<file path="src/rtl/fir_coef_reader_mac_if.sv">
// Handshake and coefficient-ROM bundle for the single-MAC FIR engine.
// The engine side uses the slave modport; the sample source, sink and ROM use master.
interface fir_coef_reader_mac_if #(
   parameter int DATA_W = 16,
   parameter int COEF_W = 16,
   parameter int ADDR_W = 7
);
   logic                     in_valid;
   logic                     in_ready;
   logic signed [DATA_W-1:0] in_data;
   logic [ADDR_W-1:0]        coef_addr;
   logic signed [COEF_W-1:0] coef_data;
   logic                     out_valid;
   logic                     out_ready;
   logic signed [DATA_W-1:0] out_data;

   modport master (
      output in_valid, in_data, coef_data, out_ready,
      input  in_ready, coef_addr, out_valid, out_data
   );

   modport slave (
      input  in_valid, in_data, coef_data, out_ready,
      output in_ready, coef_addr, out_valid, out_data
   );
endinterface

</file>
<file path="src/rtl/fir_coef_reader_mac.sv">
// Sequential single-MAC FIR engine. Takes one sample per handshake, walks the
// coefficient ROM taps 0..NUM_TAPS-1, accumulates h[k]*x[n-k] at full precision
// and emits one rounded, saturated sample per input.
module fir_coef_reader_mac #(
   parameter int NUM_TAPS  = 61,
   parameter int DATA_W    = 16,
   parameter int COEF_W    = 16,
   parameter int ADDR_W    = 7,
   parameter int ACC_W     = 40,
   parameter int OUT_SHIFT = 15
) (
   input  logic                 clk,
   input  logic                 rst_n,
   fir_coef_reader_mac_if.slave bus
);
   localparam int IDX_W  = $clog2(NUM_TAPS);
   localparam int PROD_W = DATA_W + COEF_W;
   localparam logic [IDX_W-1:0] LAST = IDX_W'(NUM_TAPS - 1);
   // Modular add of NUM_TAPS; stays correct even when NUM_TAPS == 2**IDX_W
   localparam logic [IDX_W-1:0] NT   = IDX_W'(NUM_TAPS);
   localparam logic signed [ACC_W-1:0] ONE  = ACC_W'(1);
   localparam logic signed [ACC_W-1:0] RND  = ONE <<< (OUT_SHIFT - 1);
   localparam logic signed [ACC_W-1:0] SMAX = (ONE <<< (DATA_W - 1)) - ONE;
   localparam logic signed [ACC_W-1:0] SMIN = -SMAX - ONE;

   typedef enum logic [1:0] {IDLE, MAC, DRAIN, OUT} state_t;

   state_t                   state;
   logic signed [DATA_W-1:0] sbuf [NUM_TAPS];
   logic [IDX_W-1:0]         wr_ptr;
   logic [IDX_W-1:0]         cur;
   logic [IDX_W-1:0]         tap;
   logic [IDX_W-1:0]         rd_d;
   logic                     acc_en;
   logic                     drain_ph;
   logic signed [ACC_W-1:0]  acc;

   logic [IDX_W-1:0]         rd;
   logic signed [PROD_W-1:0] prod;
   logic signed [ACC_W-1:0]  prod_x;
   logic signed [ACC_W-1:0]  acc_rnd;
   logic signed [ACC_W-1:0]  sh;
   logic signed [DATA_W-1:0] sat_val;

   // History index for the current tap, walking backwards with wrap 0 -> NUM_TAPS-1
   assign rd      = (cur >= tap) ? (cur - tap) : (cur + NT - tap);
   assign prod    = bus.coef_data * sbuf[rd_d];
   assign prod_x  = {{(ACC_W-PROD_W){prod[PROD_W-1]}}, prod};
   assign acc_rnd = acc + RND;
   assign sh      = acc_rnd >>> OUT_SHIFT;

   // Clamp the rounded accumulator into the output range
   always_comb begin
      sat_val = sh[DATA_W-1:0];
      if (sh > SMAX)
         sat_val = SMAX[DATA_W-1:0];
      else if (sh < SMIN)
         sat_val = SMIN[DATA_W-1:0];
   end

   // Control FSM, sample buffer, accumulator and all registered outputs.
   // coef_data and buf[rd_d] for a tap line up in the cycle after that tap's
   // MAC cycle, so acc_en trails the MAC state by one cycle. DRAIN takes two
   // cycles: the first absorbs the last product, the second rounds.
   always_ff @(posedge clk or negedge rst_n) begin
      if (!rst_n) begin
         state         <= IDLE;
         bus.in_ready  <= 1'b0;
         bus.out_valid <= 1'b0;
         bus.out_data  <= '0;
         bus.coef_addr <= '0;
         acc           <= '0;
         wr_ptr        <= '0;
         cur           <= '0;
         tap           <= '0;
         rd_d          <= '0;
         acc_en        <= 1'b0;
         drain_ph      <= 1'b0;
         for (int i = 0; i < NUM_TAPS; i++) sbuf[i] <= '0;
      end else begin
         acc_en <= (state == MAC);
         if (state == IDLE && bus.in_valid && bus.in_ready)
            acc <= '0;
         else if (acc_en)
            acc <= acc + prod_x;

         case (state)
            IDLE: begin
               bus.coef_addr <= '0;
               if (bus.in_valid && bus.in_ready) begin
                  sbuf[wr_ptr] <= bus.in_data;
                  cur          <= wr_ptr;
                  tap          <= '0;
                  bus.in_ready <= 1'b0;
                  state        <= MAC;
               end else begin
                  bus.in_ready <= 1'b1;
               end
            end
            MAC: begin
               rd_d <= rd;
               tap  <= tap + 1'b1;
               if (tap == LAST) begin
                  bus.coef_addr <= '0;
                  drain_ph      <= 1'b0;
                  state         <= DRAIN;
               end else begin
                  bus.coef_addr <= ADDR_W'(tap + 1'b1);
               end
            end
            DRAIN: begin
               if (!drain_ph) begin
                  drain_ph <= 1'b1;
               end else begin
                  bus.out_data  <= sat_val;
                  bus.out_valid <= 1'b1;
                  wr_ptr        <= (wr_ptr == LAST) ? '0 : wr_ptr + 1'b1;
                  state         <= OUT;
               end
            end
            OUT: begin
               if (bus.out_ready) begin
                  bus.out_valid <= 1'b0;
                  bus.in_ready  <= 1'b1;
                  state         <= IDLE;
               end
            end
            default: state <= IDLE;
         endcase
      end
   end
endmodule

</file>
<file path="src/flat_wrapper.sv">
// flat-port wrapper written by rule: the top's interface ports become plain ports
module fir_coef_reader_mac_flat 
#(
   parameter int NUM_TAPS  = 61,
   parameter int DATA_W    = 16,
   parameter int COEF_W    = 16,
   parameter int ADDR_W    = 7,
   parameter int ACC_W     = 40,
   parameter int OUT_SHIFT = 15
)
  (clk, rst_n, bus_in_valid, bus_in_data, bus_coef_data, bus_out_ready, bus_in_ready, bus_coef_addr, bus_out_valid, bus_out_data);
  fir_coef_reader_mac_if #(.DATA_W(DATA_W), .COEF_W(COEF_W), .ADDR_W(ADDR_W)) bus_i ();
  input  logic clk;
  input  logic rst_n;
  input wire logic [$bits(bus_i.in_valid)-1:0] bus_in_valid;
  input wire logic [$bits(bus_i.in_data)-1:0] bus_in_data;
  input wire logic [$bits(bus_i.coef_data)-1:0] bus_coef_data;
  input wire logic [$bits(bus_i.out_ready)-1:0] bus_out_ready;
  output wire logic [$bits(bus_i.in_ready)-1:0] bus_in_ready;
  output wire logic [$bits(bus_i.coef_addr)-1:0] bus_coef_addr;
  output wire logic [$bits(bus_i.out_valid)-1:0] bus_out_valid;
  output wire logic [$bits(bus_i.out_data)-1:0] bus_out_data;
  assign bus_i.in_valid = bus_in_valid;
  assign bus_i.in_data = bus_in_data;
  assign bus_i.coef_data = bus_coef_data;
  assign bus_i.out_ready = bus_out_ready;
  assign bus_in_ready = bus_i.in_ready;
  assign bus_coef_addr = bus_i.coef_addr;
  assign bus_out_valid = bus_i.out_valid;
  assign bus_out_data = bus_i.out_data;
  fir_coef_reader_mac #(.NUM_TAPS(NUM_TAPS), .DATA_W(DATA_W), .COEF_W(COEF_W), .ADDR_W(ADDR_W), .ACC_W(ACC_W), .OUT_SHIFT(OUT_SHIFT)) u_core (.clk(clk), .rst_n(rst_n), .bus(bus_i));
endmodule
</file>
<file path="config.mk">
export PLATFORM = asap7
export DESIGN_NAME = fir_coef_reader_mac_flat
export DESIGN_NICKNAME = d
export VERILOG_FILES = /design/src/rtl/fir_coef_reader_mac_if.sv /design/src/rtl/fir_coef_reader_mac.sv /design/src/flat_wrapper.sv
export SDC_FILE = /design/constraint.sdc
export NUM_CORES = 2
export LEC_CHECK = 0
export BUFFER_PORTS_ARGS = -buffer_cell BUFx2_ASAP7_75t_R
export CAP_MARGIN = 15
export CORE_MARGIN = 2
export CORE_UTILIZATION = 45
export CORNER = BC
export DETAILED_ROUTE_END_ITERATION = 10
export PLACE_DENSITY_LB_ADDON = 0.25
export SKIP_LAST_GASP = 1
export SLEW_MARGIN = 15
export SYNTH_ARGS = -nofsm -noshare
export SYNTH_HDL_FRONTEND = slang
export SYNTH_SLANG_ARGS = --single-unit
</file>
<file path="constraint.sdc">
# times in ps, capacitances in fF
create_clock -name clk -period 2640 [get_ports clk]
set_clock_uncertainty 15 [all_clocks]
set_input_delay 528 -clock clk [delete_from_list [all_inputs] [get_ports clk]]
set_output_delay 528 -clock clk [all_outputs]
set_load 2 [all_outputs]
</file>
# Word-level counts from Yosys, hierarchy flattened
# Index checks and enable logic that the tools add are counted.
# word_totals
register_bits,1069
inputBits,36
out_inout_bits,25
word_cells,145
# op_classes
n_addsub,8
multipliers,1
magnitude_cmp,6
n_eq_ne,9
muxes,29
n_bitwise,2
n_reduce_logical,17
# op_table
op,n
976-bit bitwise mux,1
16-bit binary-select mux with 6-bit select,1
16-bit demux with 6-bit select,1
16-bit 2-to-1 mux,5
40-bit 2-to-1 mux,2
"40-bit by 16-bit adder with 40-bit output, second input constant",1
40-bit by 32-bit adder with 40-bit output,1
16-bit by 16-bit multiplier with 32-bit output,1
"25-bit by 16-bit > comparator with 1-bit output, second input constant",1
"25-bit by 16-bit < comparator with 1-bit output, second input constant",1
6-bit 2-to-1 mux,3
"7-bit greater-or-equal comparator, second input constant",2
6-bit NOT with 7-bit output,2
7-bit case mux with 2 select lines,1
"6-bit by 1-bit adder with 6-bit output, second input constant",2
"6-bit == test, second input constant",2
6-bit case mux with 2 select lines,1
6-bit subtractor,2
2-bit AND reduction,5
2-bit nonzero test,5
2-bit 2-to-1 mux,4
2-bit case mux with 4 select lines,1
"6-bit by 1-bit adder with 7-bit output, second input constant",1
"7-bit by 1-bit < comparator with 1-bit output, second input constant",1
other kinds (13),25

# Logic depth before layout (Yosys ltp)
# logic_depth
word_depth,8
ltp_mapped,42

# Least setup slack after synthesis
# OpenSTA, ideal clock, no wires.
# synth_path
kind,in2reg
startpoint,input port bus_coef_data[15]
endpoint,register u_core.acc[37]
setup_time_ps,5.7
arrival_time_ps,1196.4
t_required_ps,2619.3
setup_slack_ps,1422.9
path_stages,23
path_buffers,4
cell_sequence,BUFx2 -> BUFx2 -> AND2x2 -> BUFx2 -> AO21x1 -> AND2x2 -> FAx1 -> INVx1 -> OR3x1 -> BUFx3 -> NAND2x1 -> NOR2x1 -> FAx1 -> INVx1 -> FAx1 -> XOR2x2 -> AND2x2 -> AND3x1 -> INVx1 -> OR4x1 -> OA211x2 -> AND3x1 -> OR3x1
# synth_between
elab_chain_len,4
# synth_lines
item,line,rtl
"start, declared",flat_wrapper.sv:17,input wire logic [$bits(bus_i.coef_data)-1:0] bus_coef_data;
16-bit by 16-bit multiplier with 32-bit output,fir_coef_reader_mac.sv:47,assign prod = bus.coef_data * sbuf[rd_d];
40-bit by 32-bit adder with 40-bit output,fir_coef_reader_mac.sv:85,acc <= acc + prod_x;
40-bit 2-to-1 mux,fir_coef_reader_mac.sv:84,else if (acc_en)
40-bit 2-to-1 mux,fir_coef_reader_mac.sv:82,if (state == IDLE && bus.in_valid && bus.in_ready)
"end signal, assigned",fir_coef_reader_mac.sv:85,
"end, declared",fir_coef_reader_mac.sv:36,logic signed [ACC_W-1:0] acc;
# No other way between the ends. The select of a mux whose other input is x is not followed.
# A chain may end at the register's enable or synchronous reset.

# Final worst setup path
# layout_path
startpoint,register u_core.rd_d[0]
endpoint,register u_core.acc[37]
# layout_between
elab_chain_len,8
# layout_lines
item,line,rtl
"start, declared",fir_coef_reader_mac.sv:33,logic [IDX_W-1:0] rd_d;
"start signal, assigned",fir_coef_reader_mac.sv:101,rd_d <= rd;
6-bit NOT with 7-bit output (implied by the code),fir_coef_reader_mac.sv:47,
16-bit binary-select mux with 6-bit select,fir_coef_reader_mac.sv:47,
16-bit 2-to-1 mux (implied by the code) (2 in series),fir_coef_reader_mac.sv:47,
16-bit by 16-bit multiplier with 32-bit output,fir_coef_reader_mac.sv:47,
40-bit by 32-bit adder with 40-bit output,fir_coef_reader_mac.sv:85,
40-bit 2-to-1 mux,fir_coef_reader_mac.sv:84,
40-bit 2-to-1 mux,fir_coef_reader_mac.sv:82,
# No other way between the ends. The select of a mux whose other input is x is not followed.

==> flow_metrics.tcl <==
set metrics [dict create \
    insertedDiodeCount 0 \
    hold_depth 1 \
    synthSimpleGateAreaFrac_pct 20.4 \
    cts_tree "done" \
    critPathSlowestCell "FAx1" \
    clkTransAtPathRegs_ps 15 \
    synth_compound_area_share_pct 20.8 \
    layout_worst_path_cycle_share_pct 47.4 \
    cp_num_buf_inv 7 \
    cts_buffers 56 \
    tightest_slew_ps 470 \
    yosys_warnings 1 \
    die_w_um 50.9 \
    crit_required_ps 2698 \
    ys_seq_elements 1069 \
    routabilityCongestion 0.585 \
    cts_max_path_buffers 3 \
    cp_top_family "simple AND/OR/NAND/NOR gates" \
    cts-resized-gates 0 \
    synth_top_cell_by_area "DFFASRHQNx1" \
    crit_path_frequent_cell "AND2x2" \
    end_kind "flip-flop" \
    slowest_delay_ps 136 \
    synth_common_cells "AO21x1, DFFASRHQNx1, NOR2x1" \
    relSlewSlack_pct -46.8 \
    portBuffers 60 \
    synth_flop_cell "DFFASRHQNx1" \
    worstHoldPathType "reg -> reg" \
    crit_fanout 65 \
    ys_seq_area_share_pct 40.9 \
    synth_cell_type_count 45 \
    synth_xor_area_share_pct 3.34 \
    clkSinkCount 1069 \
    first_pass_iters 5 \
    h-tree-depth 2 \
    rr_worst_depth 33 \
    hold_violations 0 \
    arrival_ps 1309 \
    hp-start "u_core.bus.coef_addr[4]" \
    fillers 11000 \
    grt_pass1_vias 60200 \
    vias_per_cell 8.03 \
    dr.first_iter.drc_count 1868 \
    synth_comb_area_leader "compound AO/OA/AOI/OAI gates" \
    grt_pass1_wl_um 35800 \
    wl_um 23800 \
    cts_setup_buffers 0 \
    drive_above_1_share_pct 19.2 \
    wire_per_inst_um 2.82 \
    async_flop_share_pct 100 \
    rsz0062_at_grt "no" \
    num_io_pins 61 \
    violations "max-slew violations" \
    tns_ps 0 \
    synth_area_leaders "DFFASRHQNx1, AO21x1, NOR2x1" \
    initial_core_util_pct 45.3 \
    start_kind "flip-flop" \
    dieArea_um2 2590 \
    vias 67900 \
    nNetsFinal 8316 \
    dpl.hpwl_um 14900 \
    crit_type "reg -> reg" \
    seq_area_um2 405 \
    synthToLayoutAreaGrowth_pct 5.94 \
    die_h_um 50.9 \
    drc_errors 0 \
    reg2reg_from "u_core.rd_d[0]" \
    gr-total-overflow 0 \
    synth_top_cell_area_share_pct 40.9 \
    post-route-min-period_ps 1252 \
    root_buffer "BUFx16f" \
    worst_r2r_endpoint "u_core.acc[37]" \
    hold_end "u_core.bus.coef_addr[4]" \
    synth-adder-area-share_pct 6.84 \
    core-area_um2 2190 \
    ant_nets 0 \
    syn-cell-area_um2 991 \
    drv_cap 0 \
    grt_usage_pct 10.8 \
    status "finished, violations left" \
    grt_max_degree 128 \
    rrSetupSlack_ps 1388 \
    fmax_ghz 0.799 \
    clk_latency_ps 86 \
    yosysMostFrequentCell "AO21x1" \
    drv_slew 83 \
    synthCells 7325 \
    avgSynthCellArea_um2 0.135 \
    finalSetupViolCount 0 \
    multi_input_area_um2 509 \
    rows 173 \
    hold_buffers 0 \
]
## worst register-to-register path: cells and delay by family (launching register included)
family / cells / stage delay [ps]
and+or+nand+nor: 15 / 474
adders and majority gates: 3 / 257
buffers and inverters: 7 / 255
AOI/OAI and AO/OA: 6 / 120
xor gates and xnor gates: 2 / 69
DFF: 1 / 56
## cell type report
cell class	instances	area share, %
sequential	1069	38.6
multi-input combinational	4939	48.5
tie	1069	4.46
clock inverter	18	0.270
clock buffer	84	2.76
timing repair buffer	137	1.23
inverter	710	2.97
tap	433	1.20
## registers in the layout, summed over array words and instances (netlist names)
register	cells
u_core.sbuf	976
u_core.acc	40
u_core.bus.out_data	16
u_core.bus.coef_addr	7
u_core.cur	6
u_core.rd_d	6
u_core.tap	6
u_core.wr_ptr	6
u_core.state	2
u_core.acc_en	1
u_core.bus.in_ready	1
u_core.bus.out_valid	1
u_core.drain_ph	1
## cells in the final DEF, fill, tap and decap left out, types with 53 or more instances in the layout
master and instances:
OA211x2 283, OR2x2 124, NAND2x1 323, DFFASRHQNx1 1069, OR3x1 122, AND3x1 159, INVx1 706, XOR2x2 65
NOR2x1 1034, TIEHIx1 1069, OA21x2 133, AND2x2 482, XNOR2x2 140, MAJx2 53, BUFx3 59, OAI21x1 83
AOI21x1 60, BUFx2 64, FAx1 298, AO21x1 1390
## layer usage
layer / wire, um / track usage (%)
M2: 8660 / 26.5
M3: 11800 / 22.2
M4: 2970 / 2.52
M5: 381 / 1.22
M6: 5 / 0
M7: 0 / 0
## cells by family (layout without fill, tap and decap cells)
| family | Yosys count | in the layout |
|---|---|---|
| xor gates and xnor gates | 206 | 206 |
| AOI/OAI and AO/OA | 2087 | 2087 |
| DFF | 1069 | 1069 |
| and+or+nand+nor | 2295 | 2295 |
| other | 1 | 1069 |
| buffers and inverters | 1316 | 949 |
| adders and majority gates | 351 | 351 |
## worst max path at each step
stage                      start  slack [ps]  cells past startpoint             end
6_report          u_core.rd_d[0]        1388                     33  u_core.acc[37]
5_1_grt           u_core.rd_d[0]        1340                     33  u_core.acc[37]
4_1_cts           u_core.rd_d[0]        1413                     33  u_core.acc[37]
3_5_place_dp   bus_coef_data[15]        1354                     21  u_core.acc[37]
3_3_place_gp   bus_coef_data[15]        1357                     21  u_core.acc[37]
2_1_floorplan  bus_coef_data[15]        1423                     23  u_core.acc[37]
## per-stage QoR
step                      hold slack [ps]  setup slack [ps]  std cells  area (um2)  util [%]
after global placement               22.6              1357       8353        1020      46.5
final                                22.8              1388       8459        1050      48.0
after CTS                            23.2              1413       8456        1050      47.9
after global routing                 24.1              1340       8459        1050      48.0
after floorplan                      21.2              1423       8393        1040         -
after detailed placement             23.0              1354       8354        1020      46.5
Power is not shown: default switching activity piles up to over one toggle a cycle in this logic, so the estimate is an artifact.
